This run uses the IHP SG13G2 PDK with a modified .lib file. The gates' delay, capacitance and power values were changed, so the results differ from those of the original IHP SG13G2. The other PDK files (.lef, .gds, wire RC) are unchanged.

**config.mk**
```make
export PLATFORM = ihp-sg13g2
export DESIGN_NAME = plane_lane_ctrl_flat
export DESIGN_NICKNAME = d
export VERILOG_FILES = /design/src/rtl/plane_lane_ctrl_pkg.sv /design/src/rtl/plane_lane_ctrl_if.sv /design/src/rtl/plane_lane_ctrl_move_fifo.sv /design/src/rtl/plane_lane_ctrl.sv /design/src/flat_wrapper.sv
export SDC_FILE = /design/constraint.sdc
export NUM_CORES = 1
export LEC_CHECK = 0
export BUFFER_PORTS_ARGS = -buffer_cell sg13g2_buf_2
export CORE_ASPECT_RATIO = 0.75
export CORE_MARGIN = 22
export CORE_UTILIZATION = 45
export DETAILED_ROUTE_END_ITERATION = 8
export GPL_ROUTABILITY_DRIVEN = 0
export LIB_FILES = /design/modified/sg13g2_stdcell_typ_1p20V_25C.lib
export PLACE_DENSITY_LB_ADDON = 0.25
export SLEW_MARGIN = 20
export SYNTH_ARGS = -nofsm -noshare
export SYNTH_HDL_FRONTEND = slang
export SYNTH_SLANG_ARGS = --single-unit
```
**constraint.sdc**
```tcl
create_clock -name clk -period 5 [get_ports clk]
set_input_delay 1 -clock clk [delete_from_list [all_inputs] [get_ports clk]]
set_output_delay 1 -clock clk [all_outputs]
set_load 0.05 [all_outputs]
```
**src/rtl/plane_lane_ctrl_pkg.sv**
```systemverilog
// plane_lane_ctrl_pkg: move codes, FSM state encoding and width helper shared by the plane lane controller
package plane_lane_ctrl_pkg;
  typedef enum logic [1:0] {MOVE_DOWN = 2'd0, MOVE_UP = 2'd1, MOVE_NONE = 2'd2, MOVE_RSVD = 2'd3} move_t;
  typedef enum logic [1:0] {IDLE = 2'd0, GLIDE = 2'd1, FREEZE = 2'd2} state_t;
  function automatic int clog2(input int v);
    int r;
    r = 1;
    while ((1 << r) < v) r++;
    return r;
  endfunction
endpackage

```
**src/rtl/plane_lane_ctrl_if.sv**
```systemverilog
// plane_lane_ctrl_if: key-control/renderer side bundle of the plane lane controller
//   move/enable/crash : commands from key control (master -> slave)
//   plane_y/lane/busy/q_full/q_drop : plane position and queue status (slave -> master)
interface plane_lane_ctrl_if
  import plane_lane_ctrl_pkg::*;
#(
  parameter int LANES = 4,
  parameter int Y_W   = 10
);
  localparam int L_W = clog2(LANES);
  logic [1:0]     move;
  logic           enable;
  logic           crash;
  logic [Y_W-1:0] plane_y;
  logic [L_W-1:0] lane;
  logic           busy;
  logic           q_full;
  logic           q_drop;
  modport master(output move, enable, crash, input plane_y, lane, busy, q_full, q_drop);
  modport slave(input move, enable, crash, output plane_y, lane, busy, q_full, q_drop);
endinterface

```
**src/rtl/plane_lane_ctrl_move_fifo.sv**
```systemverilog
// move_fifo: synchronous FIFO of 1-bit direction entries with flush
//   clk, rst_n : clock, async active-low reset
//   push/din   : write request and direction bit (1 = up)
//   pop/dout   : read request and head entry
//   flush      : empty the queue (wins over push/pop)
//   full/empty : occupancy flags
module move_fifo
  import plane_lane_ctrl_pkg::*;
#(
  parameter int DEPTH = 4
)(
  input  logic clk,
  input  logic rst_n,
  input  logic push,
  input  logic pop,
  input  logic flush,
  input  logic din,
  output logic dout,
  output logic full,
  output logic empty
);
  localparam int P_W = clog2(DEPTH);
  localparam logic [P_W:0] N = (P_W + 1)'(DEPTH);
  logic [DEPTH-1:0] mem;
  logic [P_W-1:0]   wr, rd;
  logic [P_W:0]     cnt;
  logic             do_push, do_pop;
  always_comb begin
    full = cnt == N;
    empty = cnt == '0;
    do_pop = pop && !empty;
    // a full queue still accepts when the head leaves in the same cycle
    do_push = push && (!full || do_pop);
    dout = mem[rd];
  end
  always_ff @(posedge clk or negedge rst_n)
    if (!rst_n) begin
      mem <= '0;
      wr <= '0;
      rd <= '0;
      cnt <= '0;
    end else if (flush) begin
      wr <= '0;
      rd <= '0;
      cnt <= '0;
    end else begin
      if (do_push) begin
        mem[wr] <= din;
        wr <= wr + 1'b1;
      end
      if (do_pop) rd <= rd + 1'b1;
      cnt <= cnt + {{P_W{1'b0}}, do_push} - {{P_W{1'b0}}, do_pop};
    end
endmodule

```
**src/rtl/plane_lane_ctrl.sv**
```systemverilog
// plane_lane_ctrl: queues lane-change commands and glides the plane one pixel per STEP_DIV cycles
//   clk, rst_n : clock, async active-low reset
//   bus.move/enable/crash : move code, run/pause, collision freeze
//   bus.plane_y/lane/busy : plane top y, rest lane, glide in progress
//   bus.q_full/q_drop     : queue full, 1-cycle discarded-command pulse
module plane_lane_ctrl
  import plane_lane_ctrl_pkg::*;
#(
  parameter int LANES      = 4,
  parameter int LANE_H     = 32,
  parameter int Y_W        = 10,
  parameter int STEP_DIV   = 250000,
  parameter int QDEPTH     = 4,
  parameter int START_LANE = 1
)(
  input logic clk,
  input logic rst_n,
  plane_lane_ctrl_if.slave bus
);
  localparam int L_W = clog2(LANES);
  localparam int T_W = clog2(STEP_DIV);
  localparam logic [L_W-1:0] START_L  = L_W'(START_LANE);
  localparam logic [L_W-1:0] LAST_L   = L_W'(LANES - 1);
  localparam logic [Y_W-1:0] START_Y  = Y_W'(START_LANE * LANE_H);
  localparam logic [T_W-1:0] TICK_MAX = T_W'(STEP_DIV - 1);
  if ((LANES - 1) * LANE_H >= (1 << Y_W)) begin : g_y_fit
    $error("plane_lane_ctrl: (LANES-1)*LANE_H does not fit in Y_W bits");
  end
  if (STEP_DIV < 2) begin : g_div_min
    $error("plane_lane_ctrl: STEP_DIV must be at least 2");
  end
  state_t         state;
  logic [L_W-1:0] lane_r, tgt;
  logic [T_W-1:0] tick;
  logic [Y_W-1:0] y, y_nxt, tgt_y;
  logic           dir, busy_r, drop_r;
  logic           mv, accept, pop, flush, blocked;
  logic           q_dout, q_full, q_empty;
  always_comb begin
    mv = bus.move == MOVE_DOWN || bus.move == MOVE_UP;
    accept = mv && bus.enable && !bus.crash && state != FREEZE;
    pop = state == IDLE && !q_empty && bus.enable && !bus.crash;
    flush = bus.crash || state == FREEZE;
    // popped command would leave the lane range: consumed without moving
    blocked = q_dout ? lane_r == '0 : lane_r == LAST_L;
    y_nxt = dir ? y - 1'b1 : y + 1'b1;
    tgt_y = Y_W'(tgt * LANE_H);
  end
  move_fifo #(.DEPTH(QDEPTH)) u_fifo (
    .clk   (clk),
    .rst_n (rst_n),
    .push  (accept),
    .pop   (pop),
    .flush (flush),
    .din   (bus.move[0]),
    .dout  (q_dout),
    .full  (q_full),
    .empty (q_empty)
  );
  always_ff @(posedge clk or negedge rst_n)
    if (!rst_n) begin
      state <= IDLE;
      lane_r <= START_L;
      tgt <= START_L;
      dir <= 1'b0;
      tick <= '0;
      y <= START_Y;
      busy_r <= 1'b0;
      drop_r <= 1'b0;
    end else begin
      drop_r <= mv && (bus.crash || (accept && q_full && !pop));
      if (bus.crash) begin
        state <= FREEZE;
        busy_r <= 1'b0;
      end else case (state)
        IDLE: if (pop && !blocked) begin
          tgt <= q_dout ? lane_r - 1'b1 : lane_r + 1'b1;
          dir <= q_dout;
          tick <= '0;
          busy_r <= 1'b1;
          state <= GLIDE;
        end
        GLIDE: if (bus.enable) begin
          tick <= tick == TICK_MAX ? '0 : tick + 1'b1;
          if (tick == TICK_MAX) begin
            y <= y_nxt;
            if (y_nxt == tgt_y) begin
              lane_r <= tgt;
              busy_r <= 1'b0;
              state <= IDLE;
            end
          end
        end
        FREEZE: if (!bus.enable) begin
          lane_r <= START_L;
          y <= START_Y;
          tick <= '0;
          state <= IDLE;
        end
        default: state <= IDLE;
      endcase
    end
  assign bus.plane_y = y;
  assign bus.lane = lane_r;
  assign bus.busy = busy_r;
  assign bus.q_full = q_full;
  assign bus.q_drop = drop_r;
endmodule

```
**src/flat_wrapper.sv**
```systemverilog
// flat-port wrapper written by rule: the top's interface ports become plain ports
module plane_lane_ctrl_flat import plane_lane_ctrl_pkg::*;
#(
  parameter int LANES      = 4,
  parameter int LANE_H     = 32,
  parameter int Y_W        = 10,
  parameter int STEP_DIV   = 250000,
  parameter int QDEPTH     = 4,
  parameter int START_LANE = 1
)
  (clk, rst_n, bus_move, bus_enable, bus_crash, bus_plane_y, bus_lane, bus_busy, bus_q_full, bus_q_drop);
  plane_lane_ctrl_if #(.LANES(LANES), .Y_W(Y_W)) bus_i ();
  input logic clk;
  input logic rst_n;
  input wire logic [$bits(bus_i.move)-1:0] bus_move;
  input wire logic [$bits(bus_i.enable)-1:0] bus_enable;
  input wire logic [$bits(bus_i.crash)-1:0] bus_crash;
  output wire logic [$bits(bus_i.plane_y)-1:0] bus_plane_y;
  output wire logic [$bits(bus_i.lane)-1:0] bus_lane;
  output wire logic [$bits(bus_i.busy)-1:0] bus_busy;
  output wire logic [$bits(bus_i.q_full)-1:0] bus_q_full;
  output wire logic [$bits(bus_i.q_drop)-1:0] bus_q_drop;
  assign bus_i.move = bus_move;
  assign bus_i.enable = bus_enable;
  assign bus_i.crash = bus_crash;
  assign bus_plane_y = bus_i.plane_y;
  assign bus_lane = bus_i.lane;
  assign bus_busy = bus_i.busy;
  assign bus_q_full = bus_i.q_full;
  assign bus_q_drop = bus_i.q_drop;
  plane_lane_ctrl #(.LANES(LANES), .LANE_H(LANE_H), .Y_W(Y_W), .STEP_DIV(STEP_DIV), .QDEPTH(QDEPTH), .START_LANE(START_LANE)) u_core (.clk(clk), .rst_n(rst_n), .bus(bus_i));
endmodule
```
**ihp-sg13g2_excerpts/config.mk**
```make
# From ihp-sg13g2/config.mk (excerpt)
# A value set with ?= is a default, which the design's own settings replace.
export DONT_USE_CELLS += \
sg13g2_lgcp_1 \
sg13g2_sighold \
sg13g2_slgcp_1 \
sg13g2_dfrbp_2
export IO_PLACER_V ?= Metal2
export IO_PLACER_H ?= Metal3
export MIN_ROUTING_LAYER    ?= Metal2
export MAX_ROUTING_LAYER    ?= Metal5
```
**ihp-sg13g2_excerpts/tech.lef**
```lef
# From ihp-sg13g2/lef/sg13g2_tech.lef (excerpt)
LAYER Metal2
  TYPE ROUTING ;
  DIRECTION VERTICAL ;
  PITCH 0.48 ;
  WIDTH 0.20 ;
END Metal2
LAYER Metal3
  TYPE ROUTING ;
  DIRECTION HORIZONTAL ;
  PITCH 0.42 ;
  WIDTH 0.20 ;
END Metal3
LAYER Metal4
  TYPE ROUTING ;
  DIRECTION VERTICAL ;
  PITCH 0.48 ;
  WIDTH 0.20 ;
END Metal4
LAYER Metal5
  TYPE ROUTING ;
  DIRECTION HORIZONTAL ;
  PITCH 0.42 ;
  WIDTH 0.20 ;
END Metal5
# From ihp-sg13g2/lef/sg13g2_stdcell.lef (excerpt)
SITE CoreSite
  CLASS CORE ;
  SIZE 0.48 BY 3.78 ;
END CoreSite
```
**ihp-sg13g2_excerpts/setRC.tcl**
```tcl
# From ihp-sg13g2/setRC.tcl (excerpt)
# kohm/um and pF/um, for estimates until the routed wires are extracted.
set_layer_rc -layer Metal2 -resistance 2.53519E-03 -capacitance 1.69121E-04
set_layer_rc -layer Metal3 -resistance 1.54329E-03 -capacitance 1.82832E-04
set_layer_rc -layer Metal4 -resistance 6.31424E-04 -capacitance 1.66454E-04
set_layer_rc -layer Metal5 -resistance 6.84051E-04 -capacitance 8.57431E-05
set_wire_rc -signal -resistance 2.07259E-03 -capacitance 1.73072E-04
set_wire_rc -clock -resistance 2.48603E-03 -capacitance 1.44812E-04
```
**ihp-sg13g2_excerpts/modified/cells.lib**
```liberty
/* Modified .lib (not the original IHP SG13G2 values) */
/* An excerpt, not the whole library; the values are the modified ones that the flow read. It holds,
   for a selection of cell families, the type with the most instances after synthesis (run 1). It
   also covers part of the worst setup path after synthesis (run 1). Some of that path's arcs have
   their delay table, with only the index points near the path's slews and loads. Where several
   tables fit an arc's edges, the slowest sets its delay; tables that set no delay on this path are
   left out. The other tables are samples, cut to their first index points. Everything else is left
   out. */
/* /design/modified/sg13g2_stdcell_typ_1p20V_25C.lib (modified) */
library (sg13g2_stdcell_typ_1p20V_25C) {
  delay_model : table_lookup;
  capacitive_load_unit (1,pf);
  leakage_power_unit : "1pW";
  time_unit : "1ns";
  voltage_unit : "1V";
  nom_voltage : 1.2;
  power_lut_template (POWER_7x7ds1) {
    variable_1 : input_transition_time;
    variable_2 : total_output_net_capacitance;
  }
  lu_table_template (TIMING_DELAY_7x7ds1) {
    variable_1 : input_net_transition;
    variable_2 : total_output_net_capacitance;
  }
  power_lut_template (passive_POWER_7x1ds1) {
    variable_1 : input_transition_time;
  }
  cell (sg13g2_a21oi_1) {
    area : 9.072;
    cell_leakage_power : 178.584;
    pin (Y) {
      direction : "output";
      function : "!((A1*A2)+B1)";
      max_capacitance : 0.3;
      timing () {
        related_pin : "A1";
        timing_sense : negative_unate;
        timing_type : combinational;
        cell_rise (TIMING_DELAY_7x7ds1) {
          index_1 ("0.0186, 0.0966");
          index_2 ("0.001, 0.0234");
          values ( \
            "0.0431574, 0.164407", \
            "0.066836, 0.194269" \
          );
        }
      }
    }
    pin (A1) {
      direction : "input";
      capacitance : 0.00259197;
    }
    pin (A2) {
      direction : "input";
      capacitance : 0.00262256;
    }
    pin (B1) {
      direction : "input";
      capacitance : 0.00247533;
    }
  }
  cell (sg13g2_and2_1) {
    area : 9.072;
    cell_leakage_power : 236.689;
    pin (X) {
      direction : "output";
      function : "(A*B)";
      max_capacitance : 0.3;
      timing () {
        related_pin : "B";
        timing_sense : positive_unate;
        timing_type : combinational;
        cell_fall (TIMING_DELAY_7x7ds1) {
          index_1 ("0.0186, 0.0966, 0.174");
          index_2 ("0.001, 0.0234, 0.039");
          values ( \
            "0.0903239, 0.173409, 0.224936", \
            "0.143128, 0.227875, 0.279615", \
            "0.177667, 0.264396, 0.316312" \
          );
        }
      }
    }
    pin (A) {
      direction : "input";
      capacitance : 0.00272054;
    }
    pin (B) {
      direction : "input";
      capacitance : 0.00271365;
    }
  }
  cell (sg13g2_buf_1) {
    area : 7.2576;
    cell_leakage_power : 140.103;
    pin (X) {
      direction : "output";
      function : "A";
      max_capacitance : 0.3;
      timing () {
        related_pin : "A";
        timing_sense : positive_unate;
        timing_type : combinational;
        cell_fall (TIMING_DELAY_7x7ds1) {
          index_1 ("0.0186, 0.0966, 0.174");
          index_2 ("0.001, 0.0234, 0.039");
          values ( \
            "0.0516443, 0.105733, 0.139919", \
            "0.0837717, 0.139293, 0.173543", \
            "0.103313, 0.160195, 0.194552" \
          );
        }
      }
    }
    pin (A) {
      direction : "input";
      capacitance : 0.00237656;
    }
  }
  cell (sg13g2_dfrbpq_1) {
    area : 48.9888;
    cell_leakage_power : 913.824;
    pin (Q) {
      direction : "output";
      function : "IQ";
      max_capacitance : 0.3;
      timing () {
        related_pin : "CLK";
        timing_sense : non_unate;
        timing_type : rising_edge;
        cell_rise (TIMING_DELAY_7x7ds1) {
          index_1 ("0.0186, 0.0966");
          index_2 ("0.001, 0.0234");
          values ( \
            "0.178196, 0.252574", \
            "0.221027, 0.29606" \
          );
        }
      }
    }
    pin (CLK) {
      direction : "input";
      capacitance : 0.00290816;
      internal_power () {
        rise_power (passive_POWER_7x1ds1) {
          index_1 ("0.0186, 0.0966, 0.174");
          values ( \
            "0.0109363, 0.0105539, 0.01058" \
          );
        }
      }
    }
    pin (D) {
      direction : "input";
      capacitance : 0.0014906;
    }
    pin (RESET_B) {
      direction : "input";
      capacitance : 0.00534099;
    }
    ff (IQ,IQN) {
      clear : "RESET_B'";
      clocked_on : "CLK";
      next_state : "D";
    }
  }
  cell (sg13g2_inv_1) {
    area : 5.4432;
    cell_leakage_power : 64.2633;
    pin (Y) {
      direction : "output";
      function : "!(A)";
      max_capacitance : 0.3;
      timing () {
        related_pin : "A";
        timing_sense : negative_unate;
        timing_type : combinational;
        cell_rise (TIMING_DELAY_7x7ds1) {
          index_1 ("0.0186, 0.0966, 0.174");
          index_2 ("0.001, 0.0234, 0.039");
          values ( \
            "0.0183026, 0.0755582, 0.114042", \
            "0.0354517, 0.113367, 0.153384", \
            "0.0440188, 0.143317, 0.188001" \
          );
        }
      }
    }
    pin (A) {
      direction : "input";
      capacitance : 0.00355564;
    }
  }
  cell (sg13g2_mux2_1) {
    area : 18.144;
    cell_leakage_power : 436.02;
    pin (X) {
      direction : "output";
      function : "(!S*A0)+(S*A1)";
      max_capacitance : 0.3;
      timing () {
        related_pin : "A0";
        timing_sense : positive_unate;
        timing_type : combinational;
        cell_rise (TIMING_DELAY_7x7ds1) {
          index_1 ("0.0186, 0.0966");
          index_2 ("0.001, 0.0234");
          values ( \
            "0.0629876, 0.119291", \
            "0.0913016, 0.14787" \
          );
        }
      }
    }
    pin (A0) {
      direction : "input";
      capacitance : 0.00258591;
    }
    pin (A1) {
      direction : "input";
      capacitance : 0.00268269;
    }
    pin (S) {
      direction : "input";
      capacitance : 0.00469679;
    }
  }
  cell (sg13g2_nand2_1) {
    area : 7.2576;
    cell_leakage_power : 158.429;
    pin (Y) {
      direction : "output";
      function : "!(A*B)";
      max_capacitance : 0.3;
    }
    pin (A) {
      direction : "input";
      capacitance : 0.0024819;
    }
    pin (B) {
      direction : "input";
      capacitance : 0.00256118;
    }
  }
  cell (sg13g2_nand3_1) {
    area : 9.072;
    pin (Y) {
      direction : "output";
      function : "!(A*B*C)";
      max_capacitance : 0.3;
      timing () {
        related_pin : "A";
        timing_sense : negative_unate;
        timing_type : combinational;
        cell_fall (TIMING_DELAY_7x7ds1) {
          index_1 ("0.174, 0.3294, 0.6408");
          index_2 ("0.001, 0.0234");
          values ( \
            "0.0770699, 0.227096", \
            "0.0973314, 0.280086", \
            "0.126763, 0.36152" \
          );
        }
      }
    }
    pin (A) {
      direction : "input";
      capacitance : 0.0024766;
    }
    pin (B) {
      direction : "input";
      capacitance : 0.00258816;
    }
    pin (C) {
      direction : "input";
      capacitance : 0.00256209;
    }
  }
  cell (sg13g2_nor2_1) {
    area : 7.2576;
    cell_leakage_power : 179.115;
    pin (Y) {
      direction : "output";
      function : "!(A+B)";
      max_capacitance : 0.3;
      internal_power () {
        related_pin : "B";
        rise_power (POWER_7x7ds1) {
          index_1 ("0.0186, 0.0966, 0.174");
          index_2 ("0.001, 0.0234, 0.039");
          values ( \
            "0.00178203, 0.00211535, 0.00211735", \
            "0.00171549, 0.00191327, 0.00194161", \
            "0.00183842, 0.00189563, 0.00191082" \
          );
        }
      }
    }
    pin (A) {
      direction : "input";
      capacitance : 0.00276702;
    }
    pin (B) {
      direction : "input";
      capacitance : 0.00265634;
    }
  }
  cell (sg13g2_nor4_2) {
    area : 21.7728;
    pin (Y) {
      direction : "output";
      function : "!(A+B+C+D)";
      max_capacitance : 0.6;
      timing () {
        related_pin : "C";
        timing_sense : negative_unate;
        timing_type : combinational;
        cell_rise (TIMING_DELAY_7x7ds1) {
          index_1 ("0.0186, 0.0966, 0.174");
          index_2 ("0.001, 0.0468, 0.078");
          values ( \
            "0.0841704, 0.337186, 0.506872", \
            "0.105952, 0.361219, 0.531419", \
            "0.120594, 0.383564, 0.553984" \
          );
        }
      }
    }
    pin (A) {
      direction : "input";
      capacitance : 0.00524058;
    }
    pin (B) {
      direction : "input";
      capacitance : 0.00520262;
    }
    pin (C) {
      direction : "input";
      capacitance : 0.00516157;
    }
    pin (D) {
      direction : "input";
      capacitance : 0.00503591;
    }
  }
  cell (sg13g2_o21ai_1) {
    area : 9.072;
    cell_leakage_power : 267.21;
    pin (Y) {
      direction : "output";
      function : "!((A1+A2)*B1)";
      max_capacitance : 0.3;
      timing () {
        related_pin : "B1";
        timing_sense : negative_unate;
        timing_type : combinational;
        when : "(!A1 * A2)";
        cell_fall (TIMING_DELAY_7x7ds1) {
          index_1 ("0.0966, 0.174");
          index_2 ("0.001, 0.0234, 0.039");
          values ( \
            "0.0764649, 0.245708, 0.342903", \
            "0.0929112, 0.296, 0.399788" \
          );
        }
      }
      internal_power () {
        related_pin : "B1";
        rise_power (POWER_7x7ds1) {
          index_1 ("0.0186, 0.0966, 0.174");
          index_2 ("0.001, 0.0234, 0.039");
          values ( \
            "0.00214041, 0.00278949, 0.00277986", \
            "0.00194658, 0.00249118, 0.00254044", \
            "0.00213398, 0.00230836, 0.00248069" \
          );
        }
      }
    }
    pin (A1) {
      direction : "input";
      capacitance : 0.00296696;
    }
    pin (A2) {
      direction : "input";
      capacitance : 0.00293973;
    }
    pin (B1) {
      direction : "input";
      capacitance : 0.00282447;
    }
  }
  cell (sg13g2_or2_1) {
    area : 9.072;
    pin (X) {
      direction : "output";
      function : "(A+B)";
      max_capacitance : 0.3;
      timing () {
        related_pin : "B";
        timing_sense : positive_unate;
        timing_type : combinational;
        cell_fall (TIMING_DELAY_7x7ds1) {
          index_1 ("0.0186, 0.0966");
          index_2 ("0.001, 0.0234");
          values ( \
            "0.0713935, 0.12516", \
            "0.0979209, 0.152405" \
          );
        }
      }
    }
    pin (A) {
      direction : "input";
      capacitance : 0.00229594;
    }
    pin (B) {
      direction : "input";
      capacitance : 0.00213632;
    }
  }
  cell (sg13g2_or4_1) {
    area : 14.5152;
    cell_leakage_power : 212.226;
    pin (X) {
      direction : "output";
      function : "(A+B+C+D)";
      max_capacitance : 0.3;
    }
    pin (A) {
      direction : "input";
      capacitance : 0.0024067;
    }
    pin (B) {
      direction : "input";
      capacitance : 0.00232235;
    }
    pin (C) {
      direction : "input";
      capacitance : 0.00229188;
    }
    pin (D) {
      direction : "input";
      capacitance : 0.00221553;
    }
  }
  cell (sg13g2_xnor2_1) {
    area : 14.5152;
    cell_leakage_power : 264.883;
    pin (Y) {
      direction : "output";
      function : "!(A^B)";
      max_capacitance : 0.3;
      timing () {
        related_pin : "A";
        timing_sense : non_unate;
        timing_type : combinational;
        cell_rise (TIMING_DELAY_7x7ds1) {
          index_1 ("0.0186, 0.0966");
          index_2 ("0.001, 0.0234");
          values ( \
            "0.0527642, 0.180823", \
            "0.0794797, 0.212026" \
          );
        }
      }
    }
    pin (A) {
      direction : "input";
      capacitance : 0.00505961;
    }
    pin (B) {
      direction : "input";
      capacitance : 0.00457948;
    }
  }
}
```
The following results are with the modified .lib, not the original.
Use of the excerpt's cells after synthesis (run 1)
{"cell": "o21ai_1", "count": 56, "total_area_um2": 508.0}
{"cell": "dfrbpq_1", "count": 48, "total_area_um2": 2351.5}
{"cell": "nor2_1", "count": 34, "total_area_um2": 246.8}
{"cell": "nand2_1", "count": 27, "total_area_um2": 196.0}
{"cell": "nand3_1", "count": 23, "total_area_um2": 208.7}
{"cell": "a21oi_1", "count": 18, "total_area_um2": 163.3}
{"cell": "inv_1", "count": 18, "total_area_um2": 98.0}
{"cell": "and2_1", "count": 11, "total_area_um2": 99.8}
{"cell": "buf_1", "count": 9, "total_area_um2": 65.3}
{"cell": "mux2_1", "count": 8, "total_area_um2": 145.2}
{"cell": "xnor2_1", "count": 6, "total_area_um2": 87.1}
{"cell": "or4_1", "count": 5, "total_area_um2": 72.6}
{"cell": "or2_1", "count": 3, "total_area_um2": 27.2}
{"cell": "nor4_2", "count": 2, "total_area_um2": 43.5}
{"cell": "types not in the excerpt (20)", "count": 88, "total_area_um2": 1015.8}
{"cell": "all cells", "count": 356, "total_area_um2": 5328.6}

Slew, load and delay along the worst setup path after synthesis (run 1)
No wires, ideal clock.
{"block": "synth_launch", "path_kind": "input-to-reg", "port_arrival_ns": 1.0000}
{"cell": "or2_1", "arc": "B to X", "edges": "fall to fall", "input_slew_ns": 0.0000, "load_cap_pF": 0.0094, "arc_delay_ns": 0.0852, "out_arrival_ns": 1.0852}
{"cell": "nor4_2", "arc": "C to Y", "edges": "fall to rise", "input_slew_ns": 0.0388, "load_cap_pF": 0.0280, "arc_delay_ns": 0.2391, "out_arrival_ns": 1.3243}
{"cell": "nand3_1", "arc": "A to Y", "edges": "rise to fall", "input_slew_ns": 0.2680, "load_cap_pF": 0.0156, "arc_delay_ns": 0.2002, "out_arrival_ns": 1.5245}
{"cell": "and2_1", "arc": "B to X", "edges": "fall to fall", "input_slew_ns": 0.1678, "load_cap_pF": 0.0087, "arc_delay_ns": 0.2045, "out_arrival_ns": 1.7290}
{"cell": "buf_1", "arc": "A to X", "edges": "fall to fall", "input_slew_ns": 0.0607, "load_cap_pF": 0.0288, "arc_delay_ns": 0.1358, "out_arrival_ns": 1.8648}
{"cell": "o21ai_1", "arc": "A1 to Y", "edges": "fall to rise", "input_slew_ns": 0.0944, "load_cap_pF": 0.0029, "arc_delay_ns": 0.1612, "out_arrival_ns": 2.0260}
{"cell": "o21ai_1", "arc": "B1 to Y", "edges": "rise to fall", "input_slew_ns": 0.1071, "load_cap_pF": 0.0015, "arc_delay_ns": 0.0826, "out_arrival_ns": 2.1086}
{"block": "synth_capture", "arrival_time_ns": 2.1086, "required_ns": 4.8505, "setup_slack_ns": 2.7419}

The following results are with the modified .lib, not the original.
==> reports/summary.txt, run 1 <==
first-pass GRT wire length -> 15300 um
Final setup viols -> 0
Main synth FF type -> dfrbpq_1
initial antenna violation count -> 0
setup TNS -> 0 ns
Max Cap Violations -> 0
Metal2 GRT Util -> 12.6%
Via density -> 6.56
RSZ-0062 raised after global routing -> false
count leader, synth -> o21ai_1
Worst IR Drop VDD -> 1.47 mV
number of max-fanout violations in the final report -> 0
leakage -> 0.767 uW
die area -> 0.0235 mm2
Clock Sinks -> 48
CP required -> 5.07 ns
synth unique cells -> 34
sequential power share -> 71.8%
Global Route Usage Sum -> 5.50%
WL Metal4 -> 97 um
number of antenna-violating nets in the routed design -> 0
placed cell count -> 386
WHS -> 0.330 ns
grt peak-use layer -> Metal2
Sw Share -> 18.9%
H-tree depth -> 3
Metal2 WL -> 4800 um
die height -> 138 um
Residual DRC -> 0
total congestion overflow -> 0
top-area cell type share of the netlist area -> 44.1%
Max Clk Rate -> 0.411 GHz
Critical Path Source Type -> input port
Internal -> 602 uW
Max-slew headroom -> 84.0%
Yosys Warn Count -> 1
outcome -> finished clean
area of placed instances -> 0.00556 mm2
Via Count -> 2591
number of tapcells -> 0
Mapped Nets -> 362
Seq/Total Area, Yosys -> 44.1%
largest net degree at the start of global routing -> 9
Min-Delay Path Class -> flip-flop to flip-flop
CP Max Fanout -> 8
Iter 0 DRT Violations -> 87
Worst Path Arrival -> 2.51 ns
Core Box Area -> 0.0114 mm2
num ports -> 21
Clk Latency, worst-skew pair -> 0.23 ns
Area Overhead vs Synth -> 6.88%
Post-CTS Hold Buffers -> 0
CTS tree -> built
fin cells -> 395
clock root cell -> buf_4
vias in the first global route -> 2627
# diodes -> 0
Comb power frac -> 9.6%
minimum clock period -> 2.43 ns
std cell rows -> 24
worst slew pin tran -> 0.400 ns
Reg clk slew, reported paths -> 0.05 ns
clock power share -> 18.6%
share of layout cells above drive strength 1 -> 8.86%
CTS Buf Count -> 9
1st-pass router iterations -> 4
area leader, netlist -> dfrbpq_1
Metal4 GRT Util -> 0%
register bit count reported by yosys -> 48
Post-Route WL -> 9430 um
Setup Skew -> 0.00787 ns
Psw -> 141 uW
Synth area leaders -> dfrbpq_1 (44%), o21ai_1 (9.5%), nor2_1 (4.6%)
endpoint class of the critical path -> flip-flop
period utilisation layout -> 48.7%
postcts setup bufs -> 0
power per cell area -> 131 mW/mm2
post-CTS sizing -> 0
Gate Count Post-Synth -> 356
Netlist Area Pre-Place -> 0.00533 mm2
Initial Util -> 46.9%
post-layout util -> 50.1%
WL/cell -> 23.9 um
HPWL after DPL -> 7100 um
port buffer count -> 20
Metal3 GRT Util -> 9.68%
Crit Path Class -> input port to flip-flop
Post-synth top cells -> o21ai_1 (56), dfrbpq_1 (48), nor2_1 (34)
Metal3 wire length -> 4520 um
max-slew violation count -> 0
final hold violation count -> 0
deepest clock path buffer count -> 2
Fill cells -> 701
Die W -> 170 um
Final nets -> 403
Design Area, Final -> 0.00570 mm2
Mapped Avg Cell Area -> 15.0 um2
## power by group through the flow
stage | combinational (uW) | clock, uW | sequential (uW)
after floorplan | 38.3 | 0 | 550
after global placement | 70.1 | 0 | 540
after global routing | 77.9 | 155 | 534
after CTS | 72.1 | 143 | 534
final | 71.6 | 138 | 534
after detailed placement | 71.5 | 0 | 541
## worst max-delay path, cell delays in order
cell     delay [ns]
buf_2          0.07
inv_1          0.08
and3_1         0.21
o21ai_1        0.24
and2_1         0.29
buf_1          0.18
nor2_1         0.20
nand3_1        0.11
o21ai_1        0.14
## layer usage
metal   vias up  part of all wire [%]
Metal5        -                  0.17
Metal1     1390                     -
Metal2     1168                    51
Metal4        2                   1.0
Metal3       31                    48
## layout make-up
type / instances / area (um2) / area share [%]
flip-flops and latches: 48 / 2350 / 41.3
repair buffers: 43 / 348 / 6.12
clock buffers: 9 / 131 / 2.29
multi-input cells: 277 / 2770 / 48.6
inverters: 18 / 98.0 / 1.72
## cells in the final DEF, fill, tap and decap left out
cell type and count:
mux4_1 1, nand2_2 1, a21oi_2 1, a21oi_1 18, nor4_2 2, buf_4 9
or2_1 3, or4_1 5, buf_2 20, and3_1 5, a21o_1 4, o21ai_1 56
nand2b_1 9, nand4_1 5, dfrbpq_1 48, xor2_1 5, nor4_1 8, mux2_2 1
nor2_1 34, xnor2_1 6, nand3_1 23, buf_1 23, and2_1 11, or3_1 3
mux2_1 8, nand3b_1 3, a22oi_1 8, and4_1 2, nor3_1 14, nor2b_1 9
nand2_1 27, and4_2 1, inv_1 18, a221oi_1 4
## kinds of logic after synthesis
family,share of synthesized area (%)
simple gates,28.6
compound gates,16.5
flops,44.1
buf+inv,3.95
xor+xnor,3.00
mux,3.81
## stage by stage
| stage | worst slack, ns | total power [uW] |
|---|---|---|
| 2_1_floorplan | 2.74 | 588 |
| 3_3_place_gp | 2.44 | 610 |
| 3_5_place_dp | 2.34 | 612 |
| 4_1_cts | 2.60 | 749 |
| 5_1_grt | 2.45 | 767 |
| 6_report | 2.57 | 743 |
## path summary, 6_finish.rpt
check,slack [ns],depth (start not counted),to,from
worst max-delay path,2.57,9,u_core.tick[14],bus_enable
worst min-delay path,0.33,1,u_core.u_fifo.mem[2],u_core.u_fifo.mem[2]
worst max register to register,2.92,7,u_core.tick[17],u_core.tick[0]
worst min register to register,0.33,1,u_core.u_fifo.mem[2],u_core.u_fifo.mem[2]
max in group asynchronous,3.27,4,u_core.bus.busy,rst_n
min in group asynchronous,1.00,1,u_core.u_fifo.rd[1],rst_n
## flip-flops by register name, indices dropped and copies added (netlist names)
signal	cells
u_core.u_fifo.cnt	3
u_core.u_fifo.wr	2
u_core.dir	1
u_core.bus.plane_y	10
u_core.tgt	2
u_core.state	2
u_core.bus.busy	1
u_core.tick	18
u_core.bus.lane	2
u_core.u_fifo.mem	4
u_core.bus.q_drop	1
u_core.u_fifo.rd	2
Note: power is estimated with default switching activity, not from simulation.
==> run 2: changes to the inputs <==
==> constraint.sdc (replaced) <==
create_clock -name clk -period 2 [get_ports clk]
set_input_delay 0.4 -clock clk [delete_from_list [all_inputs] [get_ports clk]]
set_output_delay 0.4 -clock clk [all_outputs]
set_load 0.05 [all_outputs]
The following results are with the modified .lib, not the original.
==> reports/summary.txt, run 2 (same netlist as run 1, synthesis figures left out) <==
Via Count -> 2613
area of placed instances -> 0.00562 mm2
Clock Sinks -> 48
Initial Util -> 46.9%
CP Max Fanout -> 6
Post-CTS Hold Buffers -> 0
Max-slew headroom -> 86.3%
H-tree depth -> 3
clock root cell -> buf_4
period utilisation layout -> 88.6%
die area -> 0.0235 mm2
CP Cell Sequence -> buf_1 -> and4_1 -> a221oi_1 -> and4_1 -> a221oi_1 -> and3_1 -> nor3_1 -> a221oi_1
Final setup viols -> 0
Iter 0 DRT Violations -> 112
number of max-fanout violations in the final report -> 0
CTS tree -> built
WP buf/inv -> 1
Reg clk slew, reported paths -> 0.05 ns
post-layout util -> 50.6%
highest-delay cell along the critical path -> and4_1
die height -> 138 um
Global Route Usage Sum -> 5.48%
Worst Path Arrival -> 1.85 ns
Via density -> 6.50
Min-Delay Path Class -> input port to flip-flop
crit-path most repeated cell -> a221oi_1
most frequent cells in the layout -> o21ai_1 (56), dfrbpq_1 (48), nor2_1 (34), buf_1 (30), nand2_1 (27)
Core Box Area -> 0.0114 mm2
num ports -> 21
setup TNS -> 0 ns
Residual DRC -> 0
outcome -> finished clean
final hold violation count -> 0
number of antenna-violating nets in the routed design -> 0
delay-heaviest family, CP -> simple AND/OR/NAND/NOR gates
CTS Buf Count -> 9
Metal3 wire length -> 4780 um
Clk Latency, worst-skew pair -> 0.23 ns
Design Area, Final -> 0.00575 mm2
Largest Register -> u_core.tick
WL Metal4 -> 164 um
WL/cell -> 23.1 um
power per cell area -> 322 mW/mm2
share of layout cells above drive strength 1 -> 8.71%
largest net degree at the start of global routing -> 9
endpoint class of the critical path -> flip-flop
initial antenna violation count -> 0
port buffer count -> 20
# diodes -> 0
Setup Skew -> 0.0106 ns
leakage -> 0.768 uW
commonest non-fill, non-tap cell in the layout -> o21ai_1
HPWL after DPL -> 7140 um
Worst IR Drop VDD -> 3.58 mV
deepest clock path buffer count -> 2
total congestion overflow -> 0
minimum clock period -> 1.77 ns
RSZ-0062 raised after global routing -> false
Die W -> 170 um
1st-pass router iterations -> 4
Area Overhead vs Synth -> 7.83%
worst slew pin tran -> 0.344 ns
max-slew violation count -> 0
Final nets -> 410
std cell rows -> 24
number of tapcells -> 0
first-pass GRT wire length -> 15300 um
max reg flops -> 18
Crit Path Class -> flip-flop to flip-flop
vias in the first global route -> 2660
Metal2 WL -> 4350 um
Critical Path Source Type -> flip-flop
Post-Route WL -> 9290 um
worst stage delay on the critical path -> 0.29 ns
Max Clk Rate -> 0.564 GHz
Max Cap Violations -> 0
post-CTS sizing -> 0
CP required -> 2.07 ns
postcts setup bufs -> 0
## run 2: power breakdown
| part | switching [uW] | internal, uW |
|---|---|---|
| registers | 17.9 | 1320 |
| clock network | 211 | 128 |
| logic | 116 | 62.2 |
## run 2: path summary, 6_finish.rpt
kind	slack, ns	depth (start not counted)	endpoint	startpoint
min	0.30	2	u_core.bus.q_drop	bus_move[1]
max in group asynchronous	1.06	3	u_core.tick[4]	rst_n
min reg2reg	0.33	1	u_core.u_fifo.mem[3]	u_core.u_fifo.mem[3]
max reg2reg	0.23	8	u_core.state[0]	u_core.bus.plane_y[1]
min in group asynchronous	0.36	1	u_core.u_fifo.wr[1]	rst_n
max	0.23	8	u_core.state[0]	u_core.bus.plane_y[1]
## run 2: routing by layer
layer   track usage, %  part of all wire, %  vias up
Metal5               0                    0        -
Metal4               0                  1.8        0
Metal3            10.1                   51       36
Metal2            12.0                   47     1180
Metal1               -                    -     1397
## run 2: layout make-up
cell class | count | area [um2]
Clock buffer | 9 | 131
Inverter | 18 | 98.0
Sequential cell | 48 | 2350
Fill cell | 676 | 5620
Multi-Input combinational cell | 277 | 2770
Timing Repair Buffer | 50 | 399
## run 2: metrics by stage
step / worst slack [ns] / hold slack (ns) / power, uW / std cells
floorplan: 0.169 / 0.305 / 1470 / 356
global placement: 0.160 / 0.317 / 1530 / 393
detailed placement: 0.131 / 0.318 / 1530 / 393
CTS: 0.241 / 0.281 / 1870 / 402
global route: 0.0931 / 0.275 / 1910 / 402
finish: 0.228 / 0.295 / 1850 / 402
